Note: the PDK is modified. The flow below ran on ASAP7 with modified .lib files, in which the cells' delays, pin capacitances and power were randomly rescaled. The results are therefore not those of the original ASAP7. The other PDK files (.lef, .gds, wire RC) are unchanged.

File: config.mk
export PLATFORM = asap7
export DESIGN_NAME = dq_lsu_issue
export DESIGN_NICKNAME = d
export VERILOG_FILES = /design/src/rtl/dq_lsu_issue.sv
export SDC_FILE = /design/constraint.sdc
export NUM_CORES = 1
export LEC_CHECK = 0
export BUFFER_PORTS_ARGS = -buffer_cell BUFx4_ASAP7_75t_R
export CAP_MARGIN = 20
export CORE_AREA = 1 1 26.5 19.1
export CORNER = TC
export CTS_CLUSTER_SIZE = 8
export DETAILED_ROUTE_END_ITERATION = 10
export DIE_AREA = 0 0 27.5 20.1
export PLACE_DENSITY = 0.76
export SYNTH_ARGS = -nofsm -noshare
export SYNTH_HDL_FRONTEND = slang
export SYNTH_SLANG_ARGS = --single-unit
export TC_NLDM_LIB_FILES = /design/modified/asap7sc7p5t_AO_RVT_TT_nldm_211120.lib /design/modified/asap7sc7p5t_INVBUF_RVT_TT_nldm_220122.lib /design/modified/asap7sc7p5t_OA_RVT_TT_nldm_211120.lib /design/modified/asap7sc7p5t_SIMPLE_RVT_TT_nldm_211120.lib /design/modified/asap7sc7p5t_SEQ_RVT_TT_nldm_220123.lib
export TNS_END_PERCENT = 30
File: constraint.sdc
# times in ps, capacitances in fF
create_clock -name clock_i -period 860 [get_ports clock_i]
set_input_delay 86 -clock clock_i [delete_from_list [all_inputs] [get_ports clock_i]]
set_output_delay 86 -clock clock_i [all_outputs]
set_load 5 [all_outputs]
File: src/rtl/dq_lsu_issue.sv
// dq_lsu_issue: issue stage for decoded DQ-form quadword loads/stores.
// Reads the base GPR (when RA != 0) and, for stxv, the source VSR, then
// presents one quadword memory request and waits for it to be accepted.
// Malformed lq encodings and the reserved opcode raise a one-cycle
// illegal_o pulse instead of issuing.
//
// Handshake rule, used on every interface of this block: a transfer
// happens on the rising edge where valid (or read enable) and the
// matching ready/valid response are both high. The requester holds its
// request and all payload fields stable until that edge.
module dq_lsu_issue #(
    parameter int regWidth  = 5,
    parameter int immWidth  = 12,
    parameter int addrWidth = 64,
    parameter int gprWidth  = 64,
    parameter int vsrWidth  = 128
) (
    input  logic                 clock_i,
    input  logic                 reset_n_i,
    input  logic                 enable_i,
    input  logic [1:0]           opType_i,
    input  logic [regWidth-1:0]  reg1_i,
    input  logic [regWidth-1:0]  reg2_i,
    input  logic [immWidth-1:0]  imm_i,
    input  logic                 bit_i,
    output logic                 ready_o,
    output logic                 gprReadEn_o,
    output logic [regWidth-1:0]  gprReadAddr_o,
    input  logic [gprWidth-1:0]  gprReadData_i,
    input  logic                 gprReadValid_i,
    output logic                 vsrReadEn_o,
    output logic [5:0]           vsrReadAddr_o,
    input  logic [vsrWidth-1:0]  vsrReadData_i,
    input  logic                 vsrReadValid_i,
    output logic                 memValid_o,
    input  logic                 memReady_i,
    output logic [addrWidth-1:0] memAddr_o,
    output logic                 memIsStore_o,
    output logic [5:0]           memTarget_o,
    output logic [vsrWidth-1:0]  memData_o,
    output logic                 illegal_o,
    output logic [1:0]           stateDbg_o
);

    localparam logic [1:0] OP_LQ   = 2'd0;
    localparam logic [1:0] OP_LXV  = 2'd1;
    localparam logic [1:0] OP_STXV = 2'd2;
    localparam logic [1:0] OP_RSVD = 2'd3;
    localparam int         OFF_W   = immWidth + 4;

    typedef enum logic [1:0] {
        IDLE    = 2'd0,
        RD_BASE = 2'd1,
        RD_DATA = 2'd2,
        ISSUE   = 2'd3
    } state_t;

    state_t state_q, state_d;

    logic [1:0]           op_q;
    logic [regWidth-1:0]  reg1_q;
    logic [regWidth-1:0]  reg2_q;
    logic [immWidth-1:0]  imm_q;
    logic                 bit_q;
    logic [addrWidth-1:0] base_q;
    logic [vsrWidth-1:0]  data_q;
    logic                 illegal_q;

    logic                 accept;
    logic                 form_bad;
    logic [OFF_W-1:0]     off_raw;
    logic [addrWidth-1:0] offset;
    logic [addrWidth-1:0] ea;

    // An instruction is only taken while idle; enable_i elsewhere is ignored.
    assign accept   = (state_q == IDLE) && enable_i;
    // lq needs an even RTp that differs from RA; opcode 3 is never legal.
    assign form_bad = (opType_i == OP_RSVD) ||
                      ((opType_i == OP_LQ) && (reg1_i[0] || (reg1_i == reg2_i)));

    // DQ is a quadword-scaled displacement: shift by 4, sign-extend, add mod 2^addrWidth.
    assign off_raw = {imm_q, 4'b0000};
    assign offset  = {{(addrWidth - OFF_W){off_raw[OFF_W-1]}}, off_raw};
    assign ea      = base_q + offset;

    // State register.
    always_ff @(posedge clock_i or negedge reset_n_i) begin
        if (!reset_n_i) begin
            state_q <= IDLE;
        end else begin
            state_q <= state_d;
        end
    end

    // Next-state: RA==0 skips the base read, only stxv visits RD_DATA.
    always_comb begin
        state_d = state_q;
        case (state_q)
            IDLE: begin
                if (accept && !form_bad) begin
                    if (reg2_i != '0)            state_d = RD_BASE;
                    else if (opType_i == OP_STXV) state_d = RD_DATA;
                    else                          state_d = ISSUE;
                end
            end
            RD_BASE: begin
                if (gprReadValid_i) state_d = (op_q == OP_STXV) ? RD_DATA : ISSUE;
            end
            RD_DATA: begin
                if (vsrReadValid_i) state_d = ISSUE;
            end
            ISSUE: begin
                if (memReady_i) state_d = IDLE;
            end
            default: state_d = IDLE;
        endcase
    end

    // Instruction fields, base and store data; read data is taken only in its waiting state.
    always_ff @(posedge clock_i or negedge reset_n_i) begin
        if (!reset_n_i) begin
            op_q      <= '0;
            reg1_q    <= '0;
            reg2_q    <= '0;
            imm_q     <= '0;
            bit_q     <= 1'b0;
            base_q    <= '0;
            data_q    <= '0;
            illegal_q <= 1'b0;
        end else begin
            illegal_q <= accept && form_bad;
            if (accept && !form_bad) begin
                op_q   <= opType_i;
                reg1_q <= reg1_i;
                reg2_q <= reg2_i;
                imm_q  <= imm_i;
                bit_q  <= bit_i;
                base_q <= '0;
                data_q <= '0;
            end
            if ((state_q == RD_BASE) && gprReadValid_i) begin
                base_q <= addrWidth'(gprReadData_i);
            end
            if ((state_q == RD_DATA) && vsrReadValid_i) begin
                data_q <= vsrReadData_i;
            end
        end
    end

    // Outputs: pure function of state and latched fields, so they hold steady during stalls.
    always_comb begin
        ready_o       = 1'b0;
        gprReadEn_o   = 1'b0;
        gprReadAddr_o = '0;
        vsrReadEn_o   = 1'b0;
        vsrReadAddr_o = '0;
        memValid_o    = 1'b0;
        memAddr_o     = '0;
        memIsStore_o  = 1'b0;
        memTarget_o   = '0;
        memData_o     = '0;
        illegal_o     = illegal_q;
        stateDbg_o    = state_q;
        case (state_q)
            IDLE: begin
                ready_o = 1'b1;
            end
            RD_BASE: begin
                gprReadEn_o   = 1'b1;
                gprReadAddr_o = reg2_q;
            end
            RD_DATA: begin
                vsrReadEn_o   = 1'b1;
                vsrReadAddr_o = 6'({bit_q, reg1_q});
            end
            ISSUE: begin
                memValid_o   = 1'b1;
                memAddr_o    = ea;
                memIsStore_o = (op_q == OP_STXV);
                case (op_q)
                    OP_LQ:   memTarget_o = 6'({1'b0, reg1_q});
                    OP_LXV:  memTarget_o = 6'({bit_q, reg1_q});
                    default: memTarget_o = '0;
                endcase
                if (op_q == OP_STXV) memData_o = data_q;
            end
            default: ;
        endcase
    end

endmodule

File: asap7_excerpts/config.mk
# Some lines of asap7/config.mk
# The design's config.mk overrides what is set with ?=.
export DONT_USE_CELLS          = *x1p*_ASAP7* *xp*_ASAP7*
export DONT_USE_CELLS          += SDF* ICG*
export IO_PLACER_H             ?= M4
export IO_PLACER_V             ?= M5
export PLACE_DENSITY ?= 0.60
export MIN_ROUTING_LAYER       ?= M2
export MIN_CLK_ROUTING_LAYER   ?= M4
export MAX_ROUTING_LAYER       ?= M7
File: asap7_excerpts/tech.lef
# Some lines of asap7/lef/asap7_tech_1x_201209.lef
LAYER M1
  TYPE ROUTING ;
  DIRECTION VERTICAL ;
  PITCH 0.036 ;
  WIDTH 0.018 ;
END M1
LAYER M2
  TYPE ROUTING ;
  DIRECTION HORIZONTAL ;
  WIDTH 0.018 ;
  PITCH 0.045 0.036 ;
END M2
LAYER M3
  TYPE ROUTING ;
  DIRECTION VERTICAL ;
  PITCH 0.036 ;
  WIDTH 0.018 ;
END M3
LAYER M4
  TYPE ROUTING ;
  DIRECTION HORIZONTAL ;
  PITCH 0.048 ;
  WIDTH 0.024 ;
END M4
LAYER M5
  TYPE ROUTING ;
  DIRECTION VERTICAL ;
  PITCH 0.048 ;
  WIDTH 0.024 ;
END M5
LAYER M6
  TYPE ROUTING ;
  DIRECTION HORIZONTAL ;
  PITCH 0.064 ;
  WIDTH 0.032 ;
END M6
LAYER M7
  TYPE ROUTING ;
  DIRECTION VERTICAL ;
  PITCH 0.064 ;
  WIDTH 0.032 ;
  TYPE ROUTING ;
  DIRECTION VERTICAL ;
END M7
# Some lines of asap7/lef/asap7sc7p5t_28_R_1x_220121a.lef
SITE asap7sc7p5t
  CLASS CORE ;
  SIZE 0.054 BY 0.270 ;
END asap7sc7p5t
File: asap7_excerpts/setRC.tcl
# Some lines of asap7/setRC.tcl
# Resistance in kohm and capacitance in fF, per um of wire. Final timing uses extracted values instead.
set_layer_rc -layer M2 -resistance 4.62311E-02 -capacitance 1.84542E-01
set_layer_rc -layer M3 -resistance 3.63251E-02 -capacitance 1.53955E-01
set_layer_rc -layer M4 -resistance 2.03083E-02 -capacitance 1.89434E-01
set_layer_rc -layer M5 -resistance 1.93005E-02 -capacitance 1.71593E-01
set_layer_rc -layer M6 -resistance 1.18619E-02 -capacitance 1.76146E-01
set_layer_rc -layer M7 -resistance 1.25311E-02 -capacitance 1.47030E-01
set_wire_rc -signal -resistance 3.23151E-02 -capacitance 1.73323E-01
set_wire_rc -clock -resistance 5.13971E-02 -capacitance 1.44549E-01
File: asap7_excerpts/modified/cells.lib
/* modified .lib (not the original values) */
/* Excerpt of the modified library that the flow read. It holds, for a selection of cell families,
   the type with the most instances after synthesis (run 1). It also covers part of the worst setup
   path after layout (run 1). Delay tables are given for some arcs of that path, cut to the rows and
   columns near its slews and loads. Of an arc's conditions, only those that set its delay on the
   path are kept. The other tables are samples, cut to their first index points. Units and nominal
   conditions, the same in each file, are given once. Other cells, attributes and tables are
   omitted. */
/* /design/modified/asap7sc7p5t_AO_RVT_TT_nldm_211120.lib (modified) */
library (asap7sc7p5t_AO_RVT_TT_nldm_211120) {
  delay_model : table_lookup;
  capacitive_load_unit (1,ff);
  leakage_power_unit : "1pW";
  time_unit : "1ps";
  voltage_unit : "1V";
  input_threshold_pct_fall : 50;
  input_threshold_pct_rise : 50;
  nom_voltage : 0.7;
  output_threshold_pct_fall : 50;
  output_threshold_pct_rise : 50;
  slew_lower_threshold_pct_fall : 10;
  slew_lower_threshold_pct_rise : 10;
  slew_upper_threshold_pct_fall : 90;
  slew_upper_threshold_pct_rise : 90;
  lu_table_template (delay_template_7x7_x1) {
    variable_1 : input_net_transition;
    variable_2 : total_output_net_capacitance;
  }
  power_lut_template (power_template_7x7_x1) {
    variable_1 : input_transition_time;
    variable_2 : total_output_net_capacitance;
  }
  cell (AO211x2_ASAP7_75t_R) {
    area : 0.23328;
    pin (Y) {
      direction : output;
      function : "(A1 * A2) + (B) + (C)";
      timing () {
        related_pin : "C";
        timing_sense : positive_unate;
        timing_type : combinational;
        when : "(A1 * !A2 * !B)";
        cell_fall (delay_template_7x7_x1) {
          index_1 ("10, 20, 40");
          index_2 ("1.44, 2.88");
          values ( \
            "14.5809, 16.694", \
            "16.3733, 18.4814", \
            "19.5248, 21.6697" \
          );
        }
      }
    }
    pin (A1) {
      direction : input;
      capacitance : 0.958931;
    }
    pin (A2) {
      direction : input;
      capacitance : 0.903533;
    }
    pin (B) {
      direction : input;
      capacitance : 0.869342;
    }
    pin (C) {
      direction : input;
      capacitance : 0.911461;
    }
  }
  cell (AO32x1_ASAP7_75t_R) {
    area : 0.11664;
    leakage_power () {
      value : 51.1476;
    }
    pin (Y) {
      direction : output;
      function : "(A1 * A2 * A3) + (B1 * B2)";
      internal_power () {
        related_pin : "B2";
        when : "(!A1 * !A2 * !A3 * B1)";
        rise_power (power_template_7x7_x1) {
          index_1 ("5, 10");
          index_2 ("0.72, 1.44, 2.88");
          values ( \
            "0.100678, 0.10433, 0.108092", \
            "0.0982048, 0.101814, 0.105671" \
          );
        }
      }
    }
    pin (A1) {
      direction : input;
      capacitance : 0.532543;
    }
    pin (A2) {
      direction : input;
      capacitance : 0.441884;
    }
    pin (A3) {
      direction : input;
      capacitance : 0.493247;
    }
    pin (B1) {
      direction : input;
      capacitance : 0.469634;
    }
    pin (B2) {
      direction : input;
      capacitance : 0.425201;
    }
  }
}
/* /design/modified/asap7sc7p5t_INVBUF_RVT_TT_nldm_220122.lib (modified) */
library (asap7sc7p5t_INVBUF_RVT_TT_nldm_211120) {
  lu_table_template (delay_template_7x7_x1) {
    variable_1 : input_net_transition;
    variable_2 : total_output_net_capacitance;
  }
  cell (BUFx2_ASAP7_75t_R) {
    area : 0.0729;
    leakage_power () {
      value : 58.6632;
    }
    pin (Y) {
      direction : output;
      function : "A";
    }
    pin (A) {
      direction : input;
      capacitance : 0.416738;
    }
  }
  cell (BUFx6f_ASAP7_75t_R) {
    area : 0.1458;
    pin (Y) {
      direction : output;
      function : "A";
      timing () {
        related_pin : "A";
        timing_sense : positive_unate;
        timing_type : combinational;
        cell_fall (delay_template_7x7_x1) {
          index_1 ("40, 80");
          index_2 ("46.08, 92.16, 184.32");
          values ( \
            "44.5622, 65.8958, 108.336", \
            "52.0665, 73.3228, 115.708" \
          );
        }
      }
    }
    pin (A) {
      direction : input;
      capacitance : 0.938239;
    }
  }
  cell (INVx1_ASAP7_75t_R) {
    area : 0.04374;
    leakage_power () {
      value : 20.4635;
    }
    pin (Y) {
      direction : output;
      function : "!A";
      timing () {
        related_pin : "A";
        timing_sense : negative_unate;
        timing_type : combinational;
        cell_rise (delay_template_7x7_x1) {
          index_1 ("5, 10");
          index_2 ("0.72, 1.44");
          values ( \
            "4.42058, 6.2984", \
            "5.56759, 7.43418" \
          );
        }
      }
    }
    pin (A) {
      direction : input;
      capacitance : 0.526939;
    }
  }
}
/* /design/modified/asap7sc7p5t_OA_RVT_TT_nldm_211120.lib (modified) */
library (asap7sc7p5t_OA_RVT_TT_nldm_211120) {
  lu_table_template (delay_template_7x7_x1) {
    variable_1 : input_net_transition;
    variable_2 : total_output_net_capacitance;
  }
  cell (OA211x2_ASAP7_75t_R) {
    area : 0.11664;
    pin (Y) {
      direction : output;
      function : "(A1 * B * C) + (A2 * B * C)";
      timing () {
        related_pin : "A1";
        timing_sense : positive_unate;
        timing_type : combinational;
        cell_fall (delay_template_7x7_x1) {
          index_1 ("5, 10, 20");
          index_2 ("1.44, 2.88, 5.76");
          values ( \
            "25.355, 28.5243, 33.6242", \
            "26.323, 29.4685, 34.5526", \
            "28.197, 31.3592, 36.4616" \
          );
        }
      }
    }
    pin (A1) {
      direction : input;
      capacitance : 0.541782;
    }
    pin (A2) {
      direction : input;
      capacitance : 0.573768;
    }
    pin (B) {
      direction : input;
      capacitance : 0.437131;
    }
    pin (C) {
      direction : input;
      capacitance : 0.448944;
    }
  }
  cell (OA21x2_ASAP7_75t_R) {
    area : 0.10206;
    leakage_power () {
      value : 85.3546;
    }
    pin (Y) {
      direction : output;
      function : "(A1 * B) + (A2 * B)";
    }
    pin (A1) {
      direction : input;
      capacitance : 0.615699;
    }
    pin (A2) {
      direction : input;
      capacitance : 0.649229;
    }
    pin (B) {
      direction : input;
      capacitance : 0.635646;
    }
  }
}
/* /design/modified/asap7sc7p5t_SIMPLE_RVT_TT_nldm_211120.lib (modified) */
library (asap7sc7p5t_SIMPLE_RVT_TT_nldm_211120) {
  lu_table_template (delay_template_7x7_x1) {
    variable_1 : input_net_transition;
    variable_2 : total_output_net_capacitance;
  }
  power_lut_template (power_template_7x7_x1) {
    variable_1 : input_transition_time;
    variable_2 : total_output_net_capacitance;
  }
  cell (AND2x2_ASAP7_75t_R) {
    area : 0.08748;
    leakage_power () {
      value : 91.3695;
    }
    pin (Y) {
      direction : output;
      function : "(A * B)";
      timing () {
        related_pin : "B";
        timing_sense : positive_unate;
        timing_type : combinational;
        cell_fall (delay_template_7x7_x1) {
          index_1 ("10, 20");
          index_2 ("1.44, 2.88");
          values ( \
            "19.0421, 21.9047", \
            "22.4227, 25.2668" \
          );
        }
      }
    }
    pin (A) {
      direction : input;
      capacitance : 0.401161;
    }
    pin (B) {
      direction : input;
      capacitance : 0.436847;
    }
  }
  cell (MAJx2_ASAP7_75t_R) {
    area : 0.13122;
    leakage_power () {
      value : 94.3877;
    }
    pin (Y) {
      direction : output;
      function : "(A * B) + (A * C) + (B * C)";
      timing () {
        related_pin : "A";
        timing_sense : positive_unate;
        timing_type : combinational;
        cell_rise (delay_template_7x7_x1) {
          index_1 ("5, 10, 20");
          index_2 ("1.44, 2.88");
          values ( \
            "13.302, 15.6624", \
            "14.2074, 16.5631", \
            "16.193, 18.5395" \
          );
        }
      }
    }
    pin (A) {
      direction : input;
      capacitance : 0.525904;
    }
    pin (B) {
      direction : input;
      capacitance : 0.992385;
    }
    pin (C) {
      direction : input;
      capacitance : 0.843929;
    }
  }
  cell (NAND2x1_ASAP7_75t_R) {
    area : 0.08748;
    leakage_power () {
      value : 47.4425;
    }
    pin (Y) {
      direction : output;
      function : "(!A) + (!B)";
      timing () {
        related_pin : "A";
        timing_sense : negative_unate;
        timing_type : combinational;
        cell_rise (delay_template_7x7_x1) {
          index_1 ("5, 10, 20");
          index_2 ("0.72, 1.44, 2.88");
          values ( \
            "8.50922, 10.9399, 15.6807", \
            "9.91585, 12.4263, 17.1513", \
            "12.9156, 15.3787, 20.1622" \
          );
        }
      }
    }
    pin (A) {
      direction : input;
      capacitance : 1.00008;
    }
    pin (B) {
      direction : input;
      capacitance : 1.00023;
    }
  }
  cell (NOR2x1_ASAP7_75t_R) {
    area : 0.08748;
    leakage_power () {
      value : 45.9552;
    }
    pin (Y) {
      direction : output;
      function : "(!A * !B)";
      timing () {
        related_pin : "A";
        timing_sense : negative_unate;
        timing_type : combinational;
        cell_rise (delay_template_7x7_x1) {
          index_1 ("5, 10");
          index_2 ("0.72, 1.44");
          values ( \
            "9.78094, 12.7377", \
            "11.3655, 14.3456" \
          );
        }
      }
      internal_power () {
        related_pin : "B";
        rise_power (power_template_7x7_x1) {
          index_1 ("5, 10, 20");
          index_2 ("0.72, 1.44, 2.88");
          values ( \
            "0.291944, 0.297665, 0.301777", \
            "0.282688, 0.291492, 0.293934", \
            "0.276333, 0.281024, 0.286236" \
          );
        }
      }
    }
    pin (A) {
      direction : input;
      capacitance : 1.00136;
    }
    pin (B) {
      direction : input;
      capacitance : 1.01718;
    }
  }
  cell (OR4x1_ASAP7_75t_R) {
    area : 0.10206;
    pin (Y) {
      direction : output;
      function : "(A) + (B) + (C) + (D)";
      timing () {
        related_pin : "A";
        timing_sense : positive_unate;
        timing_type : combinational;
        cell_fall (delay_template_7x7_x1) {
          index_1 ("160, 320");
          index_2 ("1.44, 2.88");
          values ( \
            "40.7324, 44.9111", \
            "52.6356, 57.0345" \
          );
        }
      }
    }
    pin (A) {
      direction : input;
      capacitance : 0.655793;
    }
    pin (B) {
      direction : input;
      capacitance : 0.60704;
    }
    pin (C) {
      direction : input;
      capacitance : 0.602555;
    }
    pin (D) {
      direction : input;
      capacitance : 0.623955;
    }
  }
  cell (OR5x1_ASAP7_75t_R) {
    area : 0.11664;
    leakage_power () {
      value : 33.8017;
    }
    pin (Y) {
      direction : output;
      function : "(A) + (B) + (C) + (D) + (E)";
    }
    pin (A) {
      direction : input;
      capacitance : 0.568327;
    }
    pin (B) {
      direction : input;
      capacitance : 0.516634;
    }
    pin (C) {
      direction : input;
      capacitance : 0.514807;
    }
    pin (D) {
      direction : input;
      capacitance : 0.5155;
    }
    pin (E) {
      direction : input;
      capacitance : 0.556538;
    }
  }
  cell (TIEHIx1_ASAP7_75t_R) {
    area : 0.04374;
    leakage_power () {
      value : 0.587478;
    }
    pin (H) {
      direction : output;
      function : "1";
    }
  }
  cell (XNOR2x1_ASAP7_75t_R) {
    area : 0.17496;
    pin (Y) {
      direction : output;
      function : "(A * B) + (!A * !B)";
      timing () {
        related_pin : "A";
        timing_sense : positive_unate;
        timing_type : combinational;
        when : "B";
        cell_fall (delay_template_7x7_x1) {
          index_1 ("10, 20, 40");
          index_2 ("0.72, 1.44");
          values ( \
            "17.6465, 19.6753", \
            "20.6241, 22.703", \
            "25.4633, 27.5342" \
          );
        }
      }
    }
    pin (A) {
      direction : input;
      capacitance : 1.68671;
    }
    pin (B) {
      direction : input;
      capacitance : 1.68315;
    }
  }
  cell (XOR2x2_ASAP7_75t_R) {
    area : 0.16038;
    leakage_power () {
      value : 112.469;
    }
    pin (Y) {
      direction : output;
      function : "(A * !B) + (!A * B)";
    }
    pin (A) {
      direction : input;
      capacitance : 1.02213;
    }
    pin (B) {
      direction : input;
      capacitance : 1.07895;
    }
  }
}
/* /design/modified/asap7sc7p5t_SEQ_RVT_TT_nldm_220123.lib (modified) */
library (asap7sc7p5t_SEQ_RVT_TT_nldm_220123) {
  lu_table_template (delay_template_7x7) {
    variable_1 : input_net_transition;
    variable_2 : total_output_net_capacitance;
  }
  power_lut_template (passive_power_template_7x1) {
    variable_1 : input_transition_time;
  }
  cell (DFFASRHQNx1_ASAP7_75t_R) {
    area : 0.37908;
    leakage_power () {
      value : 184.675;
    }
    pin (QN) {
      direction : output;
      function : "IQN";
      timing () {
        related_pin : "CLK";
        timing_sense : non_unate;
        timing_type : rising_edge;
        cell_fall (delay_template_7x7) {
          index_1 ("5, 10, 20");
          index_2 ("2.88, 5.76, 11.52");
          values ( \
            "62.511, 75.0001, 95.1018", \
            "64.1192, 76.6083, 96.7144", \
            "67.2448, 79.7361, 99.8439" \
          );
        }
      }
    }
    pin (CLK) {
      direction : input;
      capacitance : 0.356432;
      internal_power () {
        when : "(!D * !RESETN * !SETN * !QN)";
        rise_power (passive_power_template_7x1) {
          index_1 ("5, 10");
          values ( \
            "0.331097, 0.327494" \
          );
        }
      }
    }
    pin (D) {
      direction : input;
      capacitance : 0.432493;
    }
    pin (RESETN) {
      direction : input;
      capacitance : 0.569638;
    }
    pin (SETN) {
      direction : input;
      capacitance : 0.831176;
    }
    ff (IQN,IQNN) {
      clear : "!SETN";
      clocked_on : "CLK";
      next_state : "!D";
      preset : "!RESETN";
    }
  }
}
(results with the modified .lib)
# [Yosys cells after proc, flatten, opt, wreduce, memory -nomap -nowiden]
# Index checks and enable logic that the tools add are counted.
[totals] ff_bits=220 in_bits=223 output_inout_bits=217 word_cells=62
[classes] addsub=1 n_eq_ne=12 muxes=24 n_reduce_logical=16
[ops] operator="128-bit two-way mux" n=4
[ops] operator="64-bit two-way mux" n=3
[ops] operator="64-bit adder" n=1
[ops] operator="6-bit two-way mux" n=2
[ops] operator="6-bit one-hot mux with 2 select lines" n=1
[ops] operator="2-bit == test (second input constant)" n=5
[ops] operator="2-bit two-way mux" n=5
[ops] operator="2-bit one-hot mux with 4 select lines" n=1
[ops] operator="1-bit two-way mux" n=7
[ops] operator="1-bit logical AND" n=6
[ops] operator="2-bit logical NOT" n=3
[ops] operator="2-bit != test (second input constant)" n=3
[ops] operator="5-bit == test" n=1
[ops] operator="5-bit two-way mux" n=1
[ops] operator="5-bit nonzero test" n=1
[ops] operator="2-bit by 1-bit == test with 1-bit output (second input constant)" n=2
[ops] operator="4-bit AND reduction" n=1
[ops] operator="2-bit nonzero test" n=2
[ops] operator="1-bit logical OR" n=2
[ops] operator="2-bit by 1-bit != test with 1-bit output (second input constant)" n=1
[ops] operator="1-bit logical NOT" n=1

# [Longest topological paths before layout]
# Gate-level depths: netlist (run 1).
[depth] depth_word=8 ltp_mapped=11 depth_no_buf=10

# [Worst setup path before layout (run 1)]
# OpenSTA, ideal clock, no wires.
[synth_path] path_type="register to output" from="register imm_q[0]" to="output port memAddr_o[50]" arrival_time_ps=301.9 required_time_ps=774.0 path_slack_ps=472.1 path_stages_with_launch=11 path_buffers=0 cell_sequence="DFFASRHQNx1 > NOR2x1 > FAx1 > MAJx3 > OA211x2 > OR3x1 > OA221x2 > OA211x2 > OA211x2 > XNOR2x1 > AND2x4"
[synth_via] elab_chain_len=2
[synth_lines] item="start, declared" line_no="63" source="logic [immWidth-1:0] imm_q;"
[synth_lines] item="start signal, assigned" line_no="136" source="imm_q <= imm_i;"
[synth_lines] item="64-bit adder" line_no="84" source="assign ea = base_q + offset;"
[synth_lines] item="64-bit two-way mux" line_no="164" source="case (state_q)"
[synth_lines] item="end, declared" line_no="37" source="output logic [addrWidth-1:0] memAddr_o,"
# Every way passes these cells.

# [Worst setup path in the final report (run 1)]
[layout_path] from="register imm_q[11]" to="output port memAddr_o[62]"
# Same word-level chain as after synthesis.

# [Use of the excerpt's cells after synthesis (run 1)]
[synth_cell_usage] lib_cell="DFFASRHQNx1" n=220 total_area_um2=83.398
[synth_cell_usage] lib_cell="INVx1" n=218 total_area_um2=9.535
[synth_cell_usage] lib_cell="AO32x1" n=196 total_area_um2=22.861
[synth_cell_usage] lib_cell="NOR2x1" n=174 total_area_um2=15.222
[synth_cell_usage] lib_cell="BUFx2" n=150 total_area_um2=10.935
[synth_cell_usage] lib_cell="AND2x2" n=78 total_area_um2=6.823
[synth_cell_usage] lib_cell="OA21x2" n=61 total_area_um2=6.226
[synth_cell_usage] lib_cell="XOR2x2" n=60 total_area_um2=9.623
[synth_cell_usage] lib_cell="OR5x1" n=50 total_area_um2=5.832
[synth_cell_usage] lib_cell="NAND2x1" n=42 total_area_um2=3.674
[synth_cell_usage] lib_cell="OR4x1" n=22 total_area_um2=2.245
[synth_cell_usage] lib_cell="OA211x2" n=21 total_area_um2=2.449
[synth_cell_usage] lib_cell="XNOR2x1" n=19 total_area_um2=3.324
[synth_cell_usage] lib_cell="AO211x2" n=8 total_area_um2=1.866
[synth_cell_usage] lib_cell="MAJx2" n=5 total_area_um2=0.656
[synth_cell_usage] lib_cell="BUFx6f" n=3 total_area_um2=0.437
[synth_cell_usage] lib_cell="TIEHIx1" n=1 total_area_um2=0.044
[synth_cell_usage] lib_cell="types not in the excerpt (25)" n=373 total_area_um2=40.139
[synth_cell_usage] lib_cell="total" n=1701 total_area_um2=225.290

# [Worst setup path after layout (run 1), arc by arc]
# Loads are pin plus wire capacitance. Wire resistance can move a delay away from a plain table lookup.
[layout_path_start] path_type="register to output" launch_clk_at_ps=80.4
[layout_path_arcs] lib_cell="DFFASRHQNx1" pins="CLK to QN" edge_in_out="rise to fall" input_wire_delay_ps=0.0 in_slew_ps=8.2 load_fF=3.72 arc_delay_ps=67.1
[layout_path_arcs] lib_cell="BUFx6f" pins="A to Y" edge_in_out="fall to fall" input_wire_delay_ps=0.2 in_slew_ps=41.7 load_fF=120.55 arc_delay_ps=37.4
[layout_path_arcs] lib_cell="OR4x1" pins="A to Y" edge_in_out="fall to fall" input_wire_delay_ps=85.3 in_slew_ps=287.7 load_fF=2.42 arc_delay_ps=53.0
[layout_path_arcs] lib_cell="AO22x1" pins="B1 to Y" edge_in_out="fall to fall" input_wire_delay_ps=0.3 in_slew_ps=19.0 load_fF=4.27 arc_delay_ps=25.8
[layout_path_arcs] lib_cell="AO211x2" pins="C to Y" edge_in_out="fall to fall" input_wire_delay_ps=0.5 in_slew_ps=22.3 load_fF=0.88 arc_delay_ps=15.9
[layout_path_arcs] lib_cell="OA211x2" pins="B to Y" edge_in_out="fall to fall" input_wire_delay_ps=0.1 in_slew_ps=5.4 load_fF=3.11 arc_delay_ps=31.6
[layout_path_arcs] lib_cell="OA211x2" pins="A1 to Y" edge_in_out="fall to fall" input_wire_delay_ps=0.5 in_slew_ps=17.3 load_fF=2.21 arc_delay_ps=29.3
[layout_path_arcs] lib_cell="XNOR2x1" pins="A to Y" edge_in_out="fall to fall" input_wire_delay_ps=0.3 in_slew_ps=14.7 load_fF=0.62 arc_delay_ps=18.8
[layout_path_arcs] lib_cell="AND2x2" pins="B to Y" edge_in_out="fall to fall" input_wire_delay_ps=0.1 in_slew_ps=10.3 load_fF=0.46 arc_delay_ps=17.2
[layout_path_arcs] lib_cell="BUFx4" pins="A to Y" edge_in_out="fall to fall" input_wire_delay_ps=0.0 in_slew_ps=10.6 load_fF=5.19 arc_delay_ps=25.8
[layout_path_end] arrival_time_ps=490.0 required_time_ps=774.0 path_slack_ps=284.0

(results with the modified .lib)
==> results of run 1 <==
## worst max-delay path: stages, from the launching register on
cell	delay, ps
DFFASRHQNx1_ASAP7_75t_R	67
BUFx6f_ASAP7_75t_R	37
OR4x1_ASAP7_75t_R	53
AO22x1_ASAP7_75t_R	26
AO211x2_ASAP7_75t_R	16
OA211x2_ASAP7_75t_R	32
OA211x2_ASAP7_75t_R	29
XNOR2x1_ASAP7_75t_R	19
AND2x2_ASAP7_75t_R	17
BUFx4_ASAP7_75t_R	26
## cells in the final DEF, fill, tap and decap left out, types with 6 or more instances in the layout
master / n
AO221x1_ASAP7_75t_R: 7
OA21x2_ASAP7_75t_R: 61
OR3x1_ASAP7_75t_R: 45
XNOR2x2_ASAP7_75t_R: 29
AO22x1_ASAP7_75t_R: 22
AOI21x1_ASAP7_75t_R: 16
NOR2x1_ASAP7_75t_R: 174
NAND2x1_ASAP7_75t_R: 42
AO32x1_ASAP7_75t_R: 196
AO211x2_ASAP7_75t_R: 8
OR5x1_ASAP7_75t_R: 50
OA22x2_ASAP7_75t_R: 11
TIEHIx1_ASAP7_75t_R: 220
OR2x2_ASAP7_75t_R: 31
BUFx4_ASAP7_75t_R: 439
XOR2x2_ASAP7_75t_R: 60
AND2x2_ASAP7_75t_R: 78
AO21x1_ASAP7_75t_R: 94
OA211x2_ASAP7_75t_R: 21
AND2x4_ASAP7_75t_R: 6
DFFASRHQNx1_ASAP7_75t_R: 220
OR4x1_ASAP7_75t_R: 22
INVx1_ASAP7_75t_R: 217
BUFx16f_ASAP7_75t_R: 32
OA31x2_ASAP7_75t_R: 6
AND4x1_ASAP7_75t_R: 36
XNOR2x1_ASAP7_75t_R: 19
AND3x1_ASAP7_75t_R: 31
## sequential cells by signal (all words and copies together) (netlist names)
register / flops
base_q: 64
reg1_q: 5
imm_q: 12
op_q: 2
bit_q: 1
reg2_q: 5
data_q: 128
stateDbg_o: 2
illegal_o: 1
## cells by family after synthesis
family / Yosys count
and+or+nand+nor: 521
AOI/OAI and AO/OA: 450
buffers and inverters: 394
DFF: 220
xor gates and xnor gates: 108
adders and majority gates: 7
other: 1
## layout make-up
type | count | area [µm²]
Multi-Input combinational cell | 1086 | 119
Clock inverter | 2 | 0.481
Timing Repair Buffer | 455 | 47.8
Tie cell | 220 | 9.62
Fill cell | 2390 | 169
Sequential cell | 220 | 83.4
Clock buffer | 31 | 9.51
Tap cell | 166 | 4.84
Inverter | 219 | 9.61
## routing by layer
metal	GRT usage [%]	wire length, µm	vias to the layer above
M7	0	3	-
M6	0	0	2
M5	7.43	631	4
M4	7.99	1110	451
M3	24.5	2870	1799
M2	29.8	2070	10190
M1	-	-	6819
## per-stage QoR
stage          power (mW)  utilization, %  area (µm²)  cells
6_report             2.42            62.7         284   2399
5_1_grt              2.50            62.7         284   2399
4_1_cts              2.41            62.6         284   2398
3_5_place_dp         2.12            60.4         274   2365
3_3_place_gp         2.09            60.1         272   2360
2_1_floorplan        1.86               -         235   1920
## worst paths after layout
check | startpoint | to | slack [ps] | cells past startpoint
worst max-delay path | imm_q[11] | memAddr_o[62] | 284 | 9
worst min-delay path | reset_n_i | data_q[72] | 14 | 1
worst max register to register | stateDbg_o[0] | data_q[70] | 433 | 7
worst min register to register | base_q[3] | base_q[3] | 52 | 2
max in group asynchronous | reset_n_i | data_q[119] | 723 | 2
min in group clock_i | gprReadData_i[58] | base_q[58] | 26 | 2
## where the power goes
part	switching [mW]	leakage [nW]	total [mW]	internal (mW)
sequential	0.187	23.2	0.769	0.582
combinational	0.737	79.6	1.36	0.622
clock	0.112	6.64	0.295	0.183
total	1.04	109	2.42	1.39
==> impl.org, run 1 <==
** STA
- The hold violation total from the final report was 0.
- The clock period could shrink to 576 ps.
- Final setup viols :: 0
- Hold timing on the final database bottoms out at a slack of 14.4 ps.
- In this run the tightest slew margin relative to its limit is -2.72%.
- Min setup slack post-route :: 284 ps
- The number of slew-limit violations in the final report was 39.
- For the final routed database, the setup TNS stands at 0 ps.
- Setup repair after global routing left no endpoint under its margin.
- Top achievable clock speed :: 1.74 GHz
- Pin slew with the least headroom to its limit :: 329 ps
- Of the available clock period, the critical path in the final layout requires 67.0%.
- Final clock skew :: 8.76 ps

** Global routing
- The total overflow left after global routing is 0.
- Vias in the first global route :: 17495
- Maximum number of pins on one net before global-route repair :: 130
- Global-route usage over all layers :: 14.0%
- The first global-routing pass estimated 9870 µm of wire.

** Cells and area
- Nets :: 2457
- The post-route netlist has 36.4% of its cells at a drive strength greater than 1.
- Diodes inserted :: 0
- The area growth from synthesis to layout is 26.1%.

** CTS
- Hold buffer count at cts :: 0
- Cells resized by post-CTS repair :: 0
- The clock reaches the later pin of the worst-skew pair after 78 ps.
- Clock tree synthesis inserted a total of 31 buffers.
- No sink is reached through more buffers than the 3 on the longest clock path.
- H-tree lvl count :: 1
- The number of setup buffers added after CTS is 0.
- CTS sink count :: 220
- The tree is rooted in a BUFx8_ASAP7_75t_R.
- Clock-pin slew on the worst setup and hold paths :: 8 ps
- Clock tree from TritonCTS :: done

** Yosys
- Of the total synthesized cell area, the portion taken by AND, OR, NAND and NOR gates is 21.5%.
- Average cell area after synthesis :: 0.132 µm²
- Counting flops and latches in the post-synthesis netlist gives 220.
- The synthesized netlist devotes 23.0% of its cell area to compound gates.
- After synthesis, the netlist uses 42 different library cells.
- Largest family of logic cells by synthesized area :: compound AO/OA/AOI/OAI gates
- The synthesized netlist devotes 0.447% of its cell area to adder and majority cells.
- Summed over its instances, the top area cell type makes up 37.0% of the synthesized netlist area.
- Sequential cells were found to cover 37.0% of the synthesized design area.
- Share of the synthesized netlist area taken by xor and xnor gates :: 7.81%
- Top-count cell post-synth :: DFFASRHQNx1_ASAP7_75t_R
- After synthesis, the share of flip-flops with an asynchronous set or reset is 100%.
- Summed over all instances, the cell type with the most area after synthesis is DFFASRHQNx1_ASAP7_75t_R.
- The commonest cells after synthesis are DFFASRHQNx1_ASAP7_75t_R, INVx1_ASAP7_75t_R, AO32x1_ASAP7_75t_R.
- Sorting the synthesized cells by area gives the leading types as DFFASRHQNx1_ASAP7_75t_R, AO32x1_ASAP7_75t_R, NOR2x1_ASAP7_75t_R.
- Summing every instance area after synthesis gives 225 µm².
- Synthesis warning total :: 1
- The cell count after synthesis came out at 1701.
- Prevailing post-synth register cell :: DFFASRHQNx1_ASAP7_75t_R

** Worst hold path
- Worst hold path type :: in -> async

** Run
- Max-cap violations in this run came to 0.

** Route
- Routed wire length per instance :: 2.79 µm
- Summed over all layers, the routed wires come to 6690 µm.
- Violation count after the first detailed-route iteration :: 609
- In this run the remaining antenna-violating nets after routing total 0.
- After detailed routing, the number of vias per cell comes to 8.03.
- The first detailed-routing pass ran for 4 iterations.
- DR vias :: 19265
- Remaining DRCs :: 0

** Power and ir drop
- Dividing total power by cell area gives a power density of 8530 nW/µm².
- Leakage power total :: 109 nW
- VDD sags by at most 4.32 mV.

** Place
- Prior to clock tree synthesis, the placed netlist has a worst setup slack of 394 ps.
- Detailed placement ended at an HPWL of 5080 µm.
- At the end of routability-driven placement, the weighted congestion stood at 0.613.
- Buffers placed on the I/O ports in this run total 439.

** Setup path
- Worst-path maximum fanout :: 129
- Critical path capture point type :: output pin
- STA classifies the critical path startpoint as a flop.
- Data arrival time of the critical path :: 490 ps
- CP required :: 774 ps
- By startpoint and endpoint, the worst setup path is classified as reg -> out.

** Floorplan
- Measured along the y axis, the die boundary spans 20.1 µm.
- The floorplan step defined a core boundary enclosing 453 µm².
- Die footprint :: 553 µm²
- Initial core utilization :: 49.7%
- IO Pins :: 440
- The die is 27.5 µm wide.
- Standard-cell row count :: 66

** Status
- Outcome :: complete, but fails checks
- Failing checks :: max-slew violations
(Power assumes the default switching activity.)
==> run 2: changes to the inputs <==
- PLACE_DENSITY: 0.76 -> 0.79
- clock period: 860 -> 480 ps (I/O delays scaled with it)
(results with the modified .lib)
==> run 2 against run 1 <==
  * The run ends with negative hold slack unresolved
  * Largest cell class unchanged
  * Largest power group unchanged
  * Combinational power rose by 83%
  * Flip-flop and latch count stayed put
  * Clock power grew 80%
  * Design area increased by 6.1%
==> impl.org, run 2 (same netlist as run 1, synthesis figures left out) <==
** Route
- The number of DRC markers after the initial detailed-route iteration came to 552 (-9.4%).
- DR vias :: 21051 (+9.3%)
- The wire length per cell after detailed routing was 2.71 µm (-2.6%).
- The wire length reported by the detailed router came to 7170 µm (+7.2%).
- Antenna Violating Nets Remaining :: 0 (unchanged)
- Remaining DRCs :: 0 (unchanged)
- Drt via density :: 7.97 (-0.74%)
- The first-pass iteration count of the detailed router is 4 (unchanged).

** STA
- Final hold slack :: -3.44 ps (-17.9 ps)
- Pins over their slew limit :: 0 (-100%)
- The number of failing setup endpoints in the final timing report came to 0 (unchanged).
- Final min period :: 472 ps
- The setup skew after layout is 7.92 ps (-0.837 ps).
- Setup repair after global routing left no endpoint under its margin.
- Pin slew with the least headroom to its limit :: 288 ps (-40.5 ps)
- The worst-case headroom to the max-slew limit is 9.93% (+13 points).
- The hold violation total from the final report was 1 (+1).
- Ratio of final minimum period to clock period :: 98.4%
- Sum Neg Setup Slack :: 0 ps (unchanged)
- Timing would allow up to 2.12 GHz.

** Setup path
- CP required :: 432 ps (-342 ps)
- Walking the worst path, the cells encountered are BUFx8 -> XNOR2x2 -> OR4x1 -> OA211x2 -> OA21x2 -> OA211x2 -> OR4x1 -> AND3x1 -> OA21x2 -> BUFx4.
- The maximum cell stage delay along the critical path was 57 ps (-10 ps).
- Category of the critical setup timing path :: reg -> out
- In this run the critical register-to-register path is launched from stateDbg_o[0].
- The sum of buffers and inverters on the critical path was 2 (unchanged).
- FF-to-FF path depth :: 5 (-2)
- The arrival time at the worst endpoint is 424 ps (-66 ps).
- Worst setup startpoint :: imm_q[11]
- Worst path slowest cell :: DFFASRHQNx1_ASAP7_75t_R
- In this design, the largest share of critical-path delay is due to compound AO/OA/AOI/OAI gates.
- Worst-path maximum fanout :: 43 (-67%)
- End of the worst register-to-register path :: data_q[78]
- The register-to-register setup slack was 124 ps (-310 ps).
- Kind of start point of the critical path :: flop
- Critical path capture point type :: output pin

** Floorplan
- The I/O pin count came to 440 (unchanged).
- Horiz. Die Dim :: 27.5 µm (unchanged)
- Die height :: 20.1 µm (unchanged)
- The core area was 453 µm² (unchanged).
- Standard-cell row count :: 66 (unchanged)
- Initial core utilization :: 49.7% (unchanged)
- Die footprint :: 553 µm² (unchanged)

** Power and ir drop
- The combinational group share of total power is 56.6% (+0.5 points).
- The total power divided by cell area came to 14600 nW/µm² (+71%).
- Sequential group share of total power :: 31.3% (-0.4 points)
- Leakage power total :: 116 nW (+6.2%)
- Relative contribution of the clock network to total power :: 12.0% (-0.2 points)
- The switching power summed over all nets came to 1.90 mW (+84%).
- The worst ir drop on vdd is 5.71 mV (+32%).
- Total power consumption of the routed design :: 4.40 mW (+82%)
- The fraction of power spent switching nets came to 43.2% (+0.48 points).
- The cell-internal power is 2.50 mW (+80%).

** Cells and area
- Leaving out fill and tap cells, the most frequent cell in the layout is BUFx4_ASAP7_75t_R.
- Leaving out fill and tap cells, the most frequent cells in the layout are BUFx4_ASAP7_75t_R, BUFx2_ASAP7_75t_R, DFFASRHQNx1_ASAP7_75t_R, TIEHIx1_ASAP7_75t_R, INVx1_ASAP7_75t_R.
- Number of flip-flops under the largest register name :: 128 (unchanged)
- The number of nets in the finished design came to 2699 (+9.8%).
- The utilization of the core after routing came to 66.5% (+3.8 points).
- The number of antenna repair diodes is 0 (unchanged).
- From synthesis to final layout, the design area changed by 33.8%.
- The final instance area was 301 µm² (+6.1%).
- In the final layout, the registers with the most flip-flops are data_q: 128 flops, base_q: 64 flops, imm_q: 12 flops.
- Fraction of final layout cells sized beyond drive strength 1 :: 42.6% (+6.2 points)
- Counting flops per register, the top entry is data_q.

** Global routing
- The global-route usage over all layers came to 15.0% (+1.1 points).
- Vias in the first global route :: 19230 (+9.9%)
- First-pass GRT wire length :: 10700 µm (+8.3%)
- The pin count of the biggest net entering global routing is 129 (-0.77%).
- M2 is the most crowded layer.
- M2 Resource Use GR :: 31.5% (+1.7 points)
- The global routing usage on M4 came to 7.21% (-0.78 points).
- The total congestion overflow after global routing came to 0 (unchanged).
- M3 track demand over resource in global routing :: 29.9% (+5.4 points)

** Worst hold path
- In this run the worst hold path is classified as in -> async.

** CTS
- The clock buffer count from CTS came to 31 (unchanged).
- CTS sink count :: 220 (unchanged)
- The tree is rooted in a BUFx8_ASAP7_75t_R.
- The buffer depth of the longest clock path came to 3 (unchanged).
- The clock transition at the registers of the reported paths was 9 ps (about the same).
- Worst-skew pair later-pin latency :: 77 ps (about the same)
- H-tree lvl count :: 1 (unchanged)
- Clock tree from TritonCTS :: done

** Run
- The total of max-cap violations is 0 (unchanged).

** Place
- The count of input and output buffers came to 439 (unchanged).
- The detailed placement HPWL came to 5220 µm (+2.8%).
- Routability congestion estimate from global placement :: 0.633 (+3.2%)
- Total cell area at the placement stage :: 274 µm² (+0.14%)

** Status
- The checks that failed: negative hold slack.
- The run finished, with violations left.
[run 2: cell types whose count changed in the layout (fill, tap and decap cells not counted), sizes merged]
cell,delta
BUF,+242
[run 2: routing by layer]
layer  up-vias  wire length (µm)
M1        7303                 -
M2       11010              2080
M3        2286              3390
M4         446              1230
M5           6               467
M6           0                 1
M7           -                 0
[run 2: timing repair]
item / CTS / global route
resized for setup: 0 / 8
hold endpoints to repair: 218 / 16
hold buffers: 219 / 11
setup buffers: 0 / 4
endpoints found under the setup margin: 0 / 11
[run 2: how the worst max path moves through the flow]
stage / endpoint / slack, ps / cells past startpoint
global route: memAddr_o[48] / 0.03 / 10
finish: memAddr_o[48] / 8 / 10
detailed placement: memAddr_o[46] / 86 / 10
global placement: memAddr_o[62] / 94 / 10
CTS: memAddr_o[46] / 3 / 10
floorplan: memAddr_o[50] / 130 / 10
[run 2: per-stage QoR]
| step | hold WS [ps] | cells | setup slack (ps) |
|---|---|---|---|
| global placement | 51.3 | 2373 | 94.3 |
| global route | -0.348 | 2641 | 0.0256 |
| floorplan | 28.3 | 1920 | 130 |
| finish | -3.44 | 2641 | 7.74 |
| detailed placement | 51.7 | 2374 | 85.9 |
| CTS | 0.465 | 2626 | 3.14 |
[run 2: cell type report]
cell class	count	area [µm²]
clock buffers	31	9.51
clock inverters	2	0.481
fillers	2114	152
inverters	219	9.61
multi-input cells	1086	119
flip-flops and latches	220	83.4
well taps	166	4.84
tie cells	220	9.62
repair buffers	697	65.2
[run 2: power groups by stage]
stage,Combinational [mW],Sequential (mW),Clock (mW)
2_1_floorplan,2.17,1.17,0
3_3_place_gp,2.40,1.36,0
3_5_place_dp,2.42,1.37,0
4_1_cts,2.46,1.36,0.530
5_1_grt,2.58,1.39,0.551
6_report,2.49,1.38,0.530
==> run 3: changes to the inputs <==
- ABC_AREA: default -> 1
- CORE_AREA: 1 1 26.5 19.1 -> 1 1 28.6 20.6
- DIE_AREA: 0 0 27.5 20.1 -> 0 0 29.6 21.6
- PLACE_DENSITY: 0.79 -> 0.77
- SETUP_SLACK_MARGIN: default -> 15.0
(results with the modified .lib)
==> run 3 against run 2 <==
  * Global-route usage about the same
  * Final cell count up 33%
  * Combinational power up 22%
  * First-iteration DRC count shrank 33%
  * Critical path depth rose by 2
  * Non-clock buffer count rose by 205
  * Sequential share of layout area is 4.5 points lower
  * Flip-flop and latch count is the same
  * The run still ends with negative hold slack unresolved
==> impl.org, run 3 <==
** CTS
- H-tree lvl count :: 1 (unchanged)
- Clock-pin slew on the worst setup and hold paths :: 9 ps (about the same)
- Root buffer cell :: BUFx8_ASAP7_75t_R
- CTS Buffer Depth :: 3 (unchanged)
- The clock buffer count from CTS came to 31 (unchanged).
- The later-pin clock latency in the skew report is 78 ps (about the same).
- Clock tree from TritonCTS :: done
- The clock net sink count was 220 (unchanged).

** Cells and area
- Register name with the most flops :: data_q
- Commonest cells after routing, fill and taps aside :: INVx1_ASAP7_75t_R, BUFx4_ASAP7_75t_R, BUFx2_ASAP7_75t_R
- Largest registers in the final layout :: data_q: 128 flops, base_q: 64 flops, imm_q: 12 flops
- Fraction of final layout cells sized beyond drive strength 1 :: 35.6% (-7.0 points)
- Post-route non-filler standard cell count :: 3503 (+33%)
- Nets :: 3546 (+31%)
- Number of flip-flops under the largest register name :: 128 (unchanged)
- Relative to the synthesized area, the layout overhead comes to 36.5%.
- Leaving out fill and tap cells, the most frequent cell in the layout is INVx1_ASAP7_75t_R.
- Diodes inserted :: 0 (unchanged)

** Global routing
- Vias in the first global route :: 22932 (+19%)
- Maximum number of pins on one net before global-route repair :: 109 (-16%)
- Remaining global-route overflow :: 0 (unchanged)
- Global-route usage over all layers :: 15.0% (about the same)
- First-pass GRT wire length :: 12200 µm (+14%)

** Run
- The total of max-cap violations came to 0 (unchanged).

** STA
- Pins over their slew limit :: 0 (unchanged)
- Headroom to the max-slew limit :: 18.8% (+8.9 points)
- The setup slack of the critical path after layout was 19.4 ps (+11.7 ps).
- The final clock period utilization by the worst path came to 96.0% (-2.4 points).
- The achievable frequency came to 2.17 GHz (+2.5%).
- The post-route minimum period came to 461 ps (-11.7 ps).
- Sum Neg Setup Slack :: 0 ps (unchanged)
- Final hold violation count :: 3 (+2)
- Final hold slack :: -9.19 ps (-5.75 ps)
- The setup skew after layout came to 7.60 ps (-0.322 ps).
- Setup repair after global routing could not meet its margin everywhere.
- The worst-margin pin slew was 260 ps (-28.4 ps).
- The number of failing setup endpoints in the final timing report is 0 (unchanged).

** Route
- The number of antenna-violating nets in the routed design is 0 (unchanged).
- M2 Wirelength :: 2460 µm (+19%)
- Wire length reported by the detailed router :: 8180 µm (+14%)
- DR vias :: 24255 (+15%)
- Iteration count of the initial detailed-routing pass :: 5 (+1)
- The number of DRC markers after the initial detailed-route iteration is 372 (-33%).
- Routed wire length per instance :: 2.33 µm (-14%)
- M4 wire length :: 1440 µm (+17%)
- The number of vias per cell is 6.92 (-13%).
- The M3 wire length came to 3830 µm (+13%).
- Remaining DRCs :: 0 (unchanged)

** Setup path
- Data arrival time of the critical path :: 413 ps (-12 ps)
- Worst-path maximum fanout :: 34 (-21%)
- CP Cell Sequence :: BUFx3 -> BUFx16f -> NAND2x1 -> AOI22x1 -> NAND2x2 -> NOR2x1 -> AOI21x1 -> OAI21x1 -> AOI21x1 -> OR2x2 -> AOI21x1 -> BUFx4
- The maximum cell stage delay along the critical path came to 83 ps (+26 ps).
- In this run the worst setup path begins at imm_q[11].
- Start of the worst register-to-register path :: stateDbg_o[1]
- Critical path capture point type :: output pin
- In this run the critical register-to-register path is captured at data_q[47].
- The largest individual stage delay along the critical path comes from the cell DFFASRHQNx1_ASAP7_75t_R.
- Termination of the worst setup path :: memAddr_o[47]
- The critical path depth was 12 (+2).
- The kind of cell with the highest combined delay along the critical path is simple AND/OR/NAND/NOR gates.
- FF-to-FF path depth :: 9 (+4)
- The critical path data required time is 432 ps (about the same).
- The critical path in this run is classified as reg -> out.
- Most Frequent Cell on Critical Path :: AOI21x1_ASAP7_75t_R
- Worst-case register-to-register setup slack :: 125 ps (about the same)
- The sum of buffers and inverters on the critical path is 3 (+1).
- Kind of start point of the critical path :: flop

** Floorplan
- The initial standard-cell utilization of the core is 49.2% (-0.49 points).
- The I/O pin count came to 440 (unchanged).
- Core region area :: 535 µm² (+18%)
- The width of the die came to 29.6 µm (+7.6%).
- Die height :: 21.6 µm (+7.5%)
- Standard-cell row count :: 72 (+9.1%)
- Die footprint :: 639 µm² (+16%)

** Status
- Failing checks :: negative hold slack
- Outcome :: complete, but fails checks

** Power and ir drop
- Relative contribution of the clock network to total power :: 11.0% (-1.0 points)
- The combinational group share of total power came to 62.5% (+5.9 points).
- Worst IR Drop VDD :: 4.63 mV (-19%)
- The total power divided by cell area is 13500 nW/µm² (-7.3%).
- Internal Pwr Total :: 2.43 mW (-2.6%)
- The register share of total power was 26.5% (-4.8 points).
- The fraction of power spent switching nets came to 50.0% (+6.8 points).
- Net switching power of the design :: 2.43 mW (+28%)
- Leakage power total :: 140 nW (+20%)

** Yosys
- Cell taking the most area after synthesis :: DFFASRHQNx1_ASAP7_75t_R
- Register bit total from synthesis :: 220 (unchanged)
- Average cell area after synthesis :: 0.116 µm² (-13%)
- The share of flip-flops with an asynchronous set or reset is 100% (unchanged).
- The share of the yosys chip area belonging to registers was 31.6% (-5.4 points).
- Synthesized cell area :: 264 µm² (+17%)
- Most instantiated cells after synthesis :: INVx1_ASAP7_75t_R, AOI22x1_ASAP7_75t_R, NAND2x1_ASAP7_75t_R
- Count of distinct cell types in the synthesized netlist :: 37 (-12%)
- Among all flip-flop cells after synthesis, the most frequent one is DFFASRHQNx1_ASAP7_75t_R.
- Post-synthesis cell count :: 2276 (+34%)
- Synthesis warning total :: 1 (unchanged)
- The top-area cell type share of the netlist area was 31.6% (-5.4 points).
- In the post-synthesis netlist, the cell with the most instances is INVx1_ASAP7_75t_R.
- In the post-synthesis netlist, the biggest area contributors are DFFASRHQNx1_ASAP7_75t_R, AOI22x1_ASAP7_75t_R, INVx1_ASAP7_75t_R.

** Place
- Hpwl dp :: 6110 µm (+17%)
- The final RePlAce weighted congestion is 0.635 (+0.28%).
- Number of buffer cells added on primary ports :: 439 (unchanged)
- The count of placed standard cells including taps was 3044 (+28%).
- Place WS :: 94.5 ps (+8.65 ps)

** Worst hold path
- Worst hold path type :: in -> async
[run 3: cell types whose count changed after synthesis, moves of 35 or more]
cell | previous run | this run
INVx1_ASAP7_75t_R | 218 | 693
BUFx2_ASAP7_75t_R | 150 | 54
OR5x1_ASAP7_75t_R | 50 | 1
NAND2x1_ASAP7_75t_R | 42 | 228
AND4x1_ASAP7_75t_R | 36 | 1
NAND2x2_ASAP7_75t_R | 0 | 47
AND2x2_ASAP7_75t_R | 78 | 18
AO32x1_ASAP7_75t_R | 196 | 1
OAI21x1_ASAP7_75t_R | 1 | 58
AOI22x1_ASAP7_75t_R | 1 | 241
AOI21x1_ASAP7_75t_R | 16 | 181
XOR2x2_ASAP7_75t_R | 60 | 20
NOR2x1_ASAP7_75t_R | 174 | 66
OR3x1_ASAP7_75t_R | 45 | 160
[run 3: worst min-delay path by stage]
| stage | endpoint | slack (ps) |
|---|---|---|
| after floorplan | base_q[0] | 28 |
| after global placement | data_q[21] | 53 |
| after detailed placement | data_q[39] | 53 |
| after CTS | base_q[63] | 0.07 |
| after global routing | reg2_q[3] | 0.04 |
| final | data_q[52] | -9 |
[run 3: cell families (layout without fill, tap and decap cells)]
logic type	after synthesis	count (layout)	synth area share (%)
AOI/OAI and AO/OA	618	618	29.5
xor gates and xnor gates	24	24	1.46
adders and majority gates	8	8	0.426
buffers and inverters	810	1637	15.8
DFF	220	220	31.6
other	1	220	0.0166
and+or+nand+nor	595	595	21.2
[run 3: power by group through the flow]
| stage | combinational, mW | sequential [mW] | clock [mW] |
|---|---|---|---|
| after floorplan | 2.50 | 1.24 | 0 |
| after global placement | 2.86 | 1.28 | 0 |
| after detailed placement | 2.90 | 1.29 | 0 |
| after CTS | 2.95 | 1.28 | 0.536 |
| after global routing | 3.17 | 1.30 | 0.556 |
| final | 3.04 | 1.29 | 0.535 |
[run 3: routing by layer]
| metal | vias to the layer above | global-route usage [%] |
|---|---|---|
| M1 | 8953 | - |
| M2 | 12791 | 32.1 |
| M3 | 2080 | 29.8 |
| M4 | 429 | 7.86 |
| M5 | 2 | 4.16 |
| M6 | 0 | 0 |
| M7 | - | 0 |
[run 3: what timing repair did]
action / 4_1_cts / 5_1_grt
pin swaps: 0 / 5
endpoints found under the setup margin: 2 / 84
setup buffers: 0 / 6
gates resized for setup: 3 / 21
gates cloned: 0 / 3
hold buffers: 402 / 15
hold endpoints to repair: 219 / 24
[run 3: cell type report]
cell class	instances	area, µm²
Tap cell	181	5.28
Clock buffer	31	9.51
Clock inverter	2	0.481
Multi-Input combinational cell	1245	139
Fill cell	2459	176
Sequential cell	220	83.4
Tie cell	220	9.62
Timing Repair inverter	1	0.0875
Inverter	701	30.9
Timing Repair Buffer	902	81.2
[run 3: per-stage QoR]
stage	cell area, µm²	total power [mW]	util [%]
2_1_floorplan	273	3.74	-
5_1_grt	360	5.03	67.2
3_3_place_gp	317	4.14	59.2
6_report	360	4.87	67.2
4_1_cts	356	4.77	66.5
3_5_place_dp	317	4.19	59.2
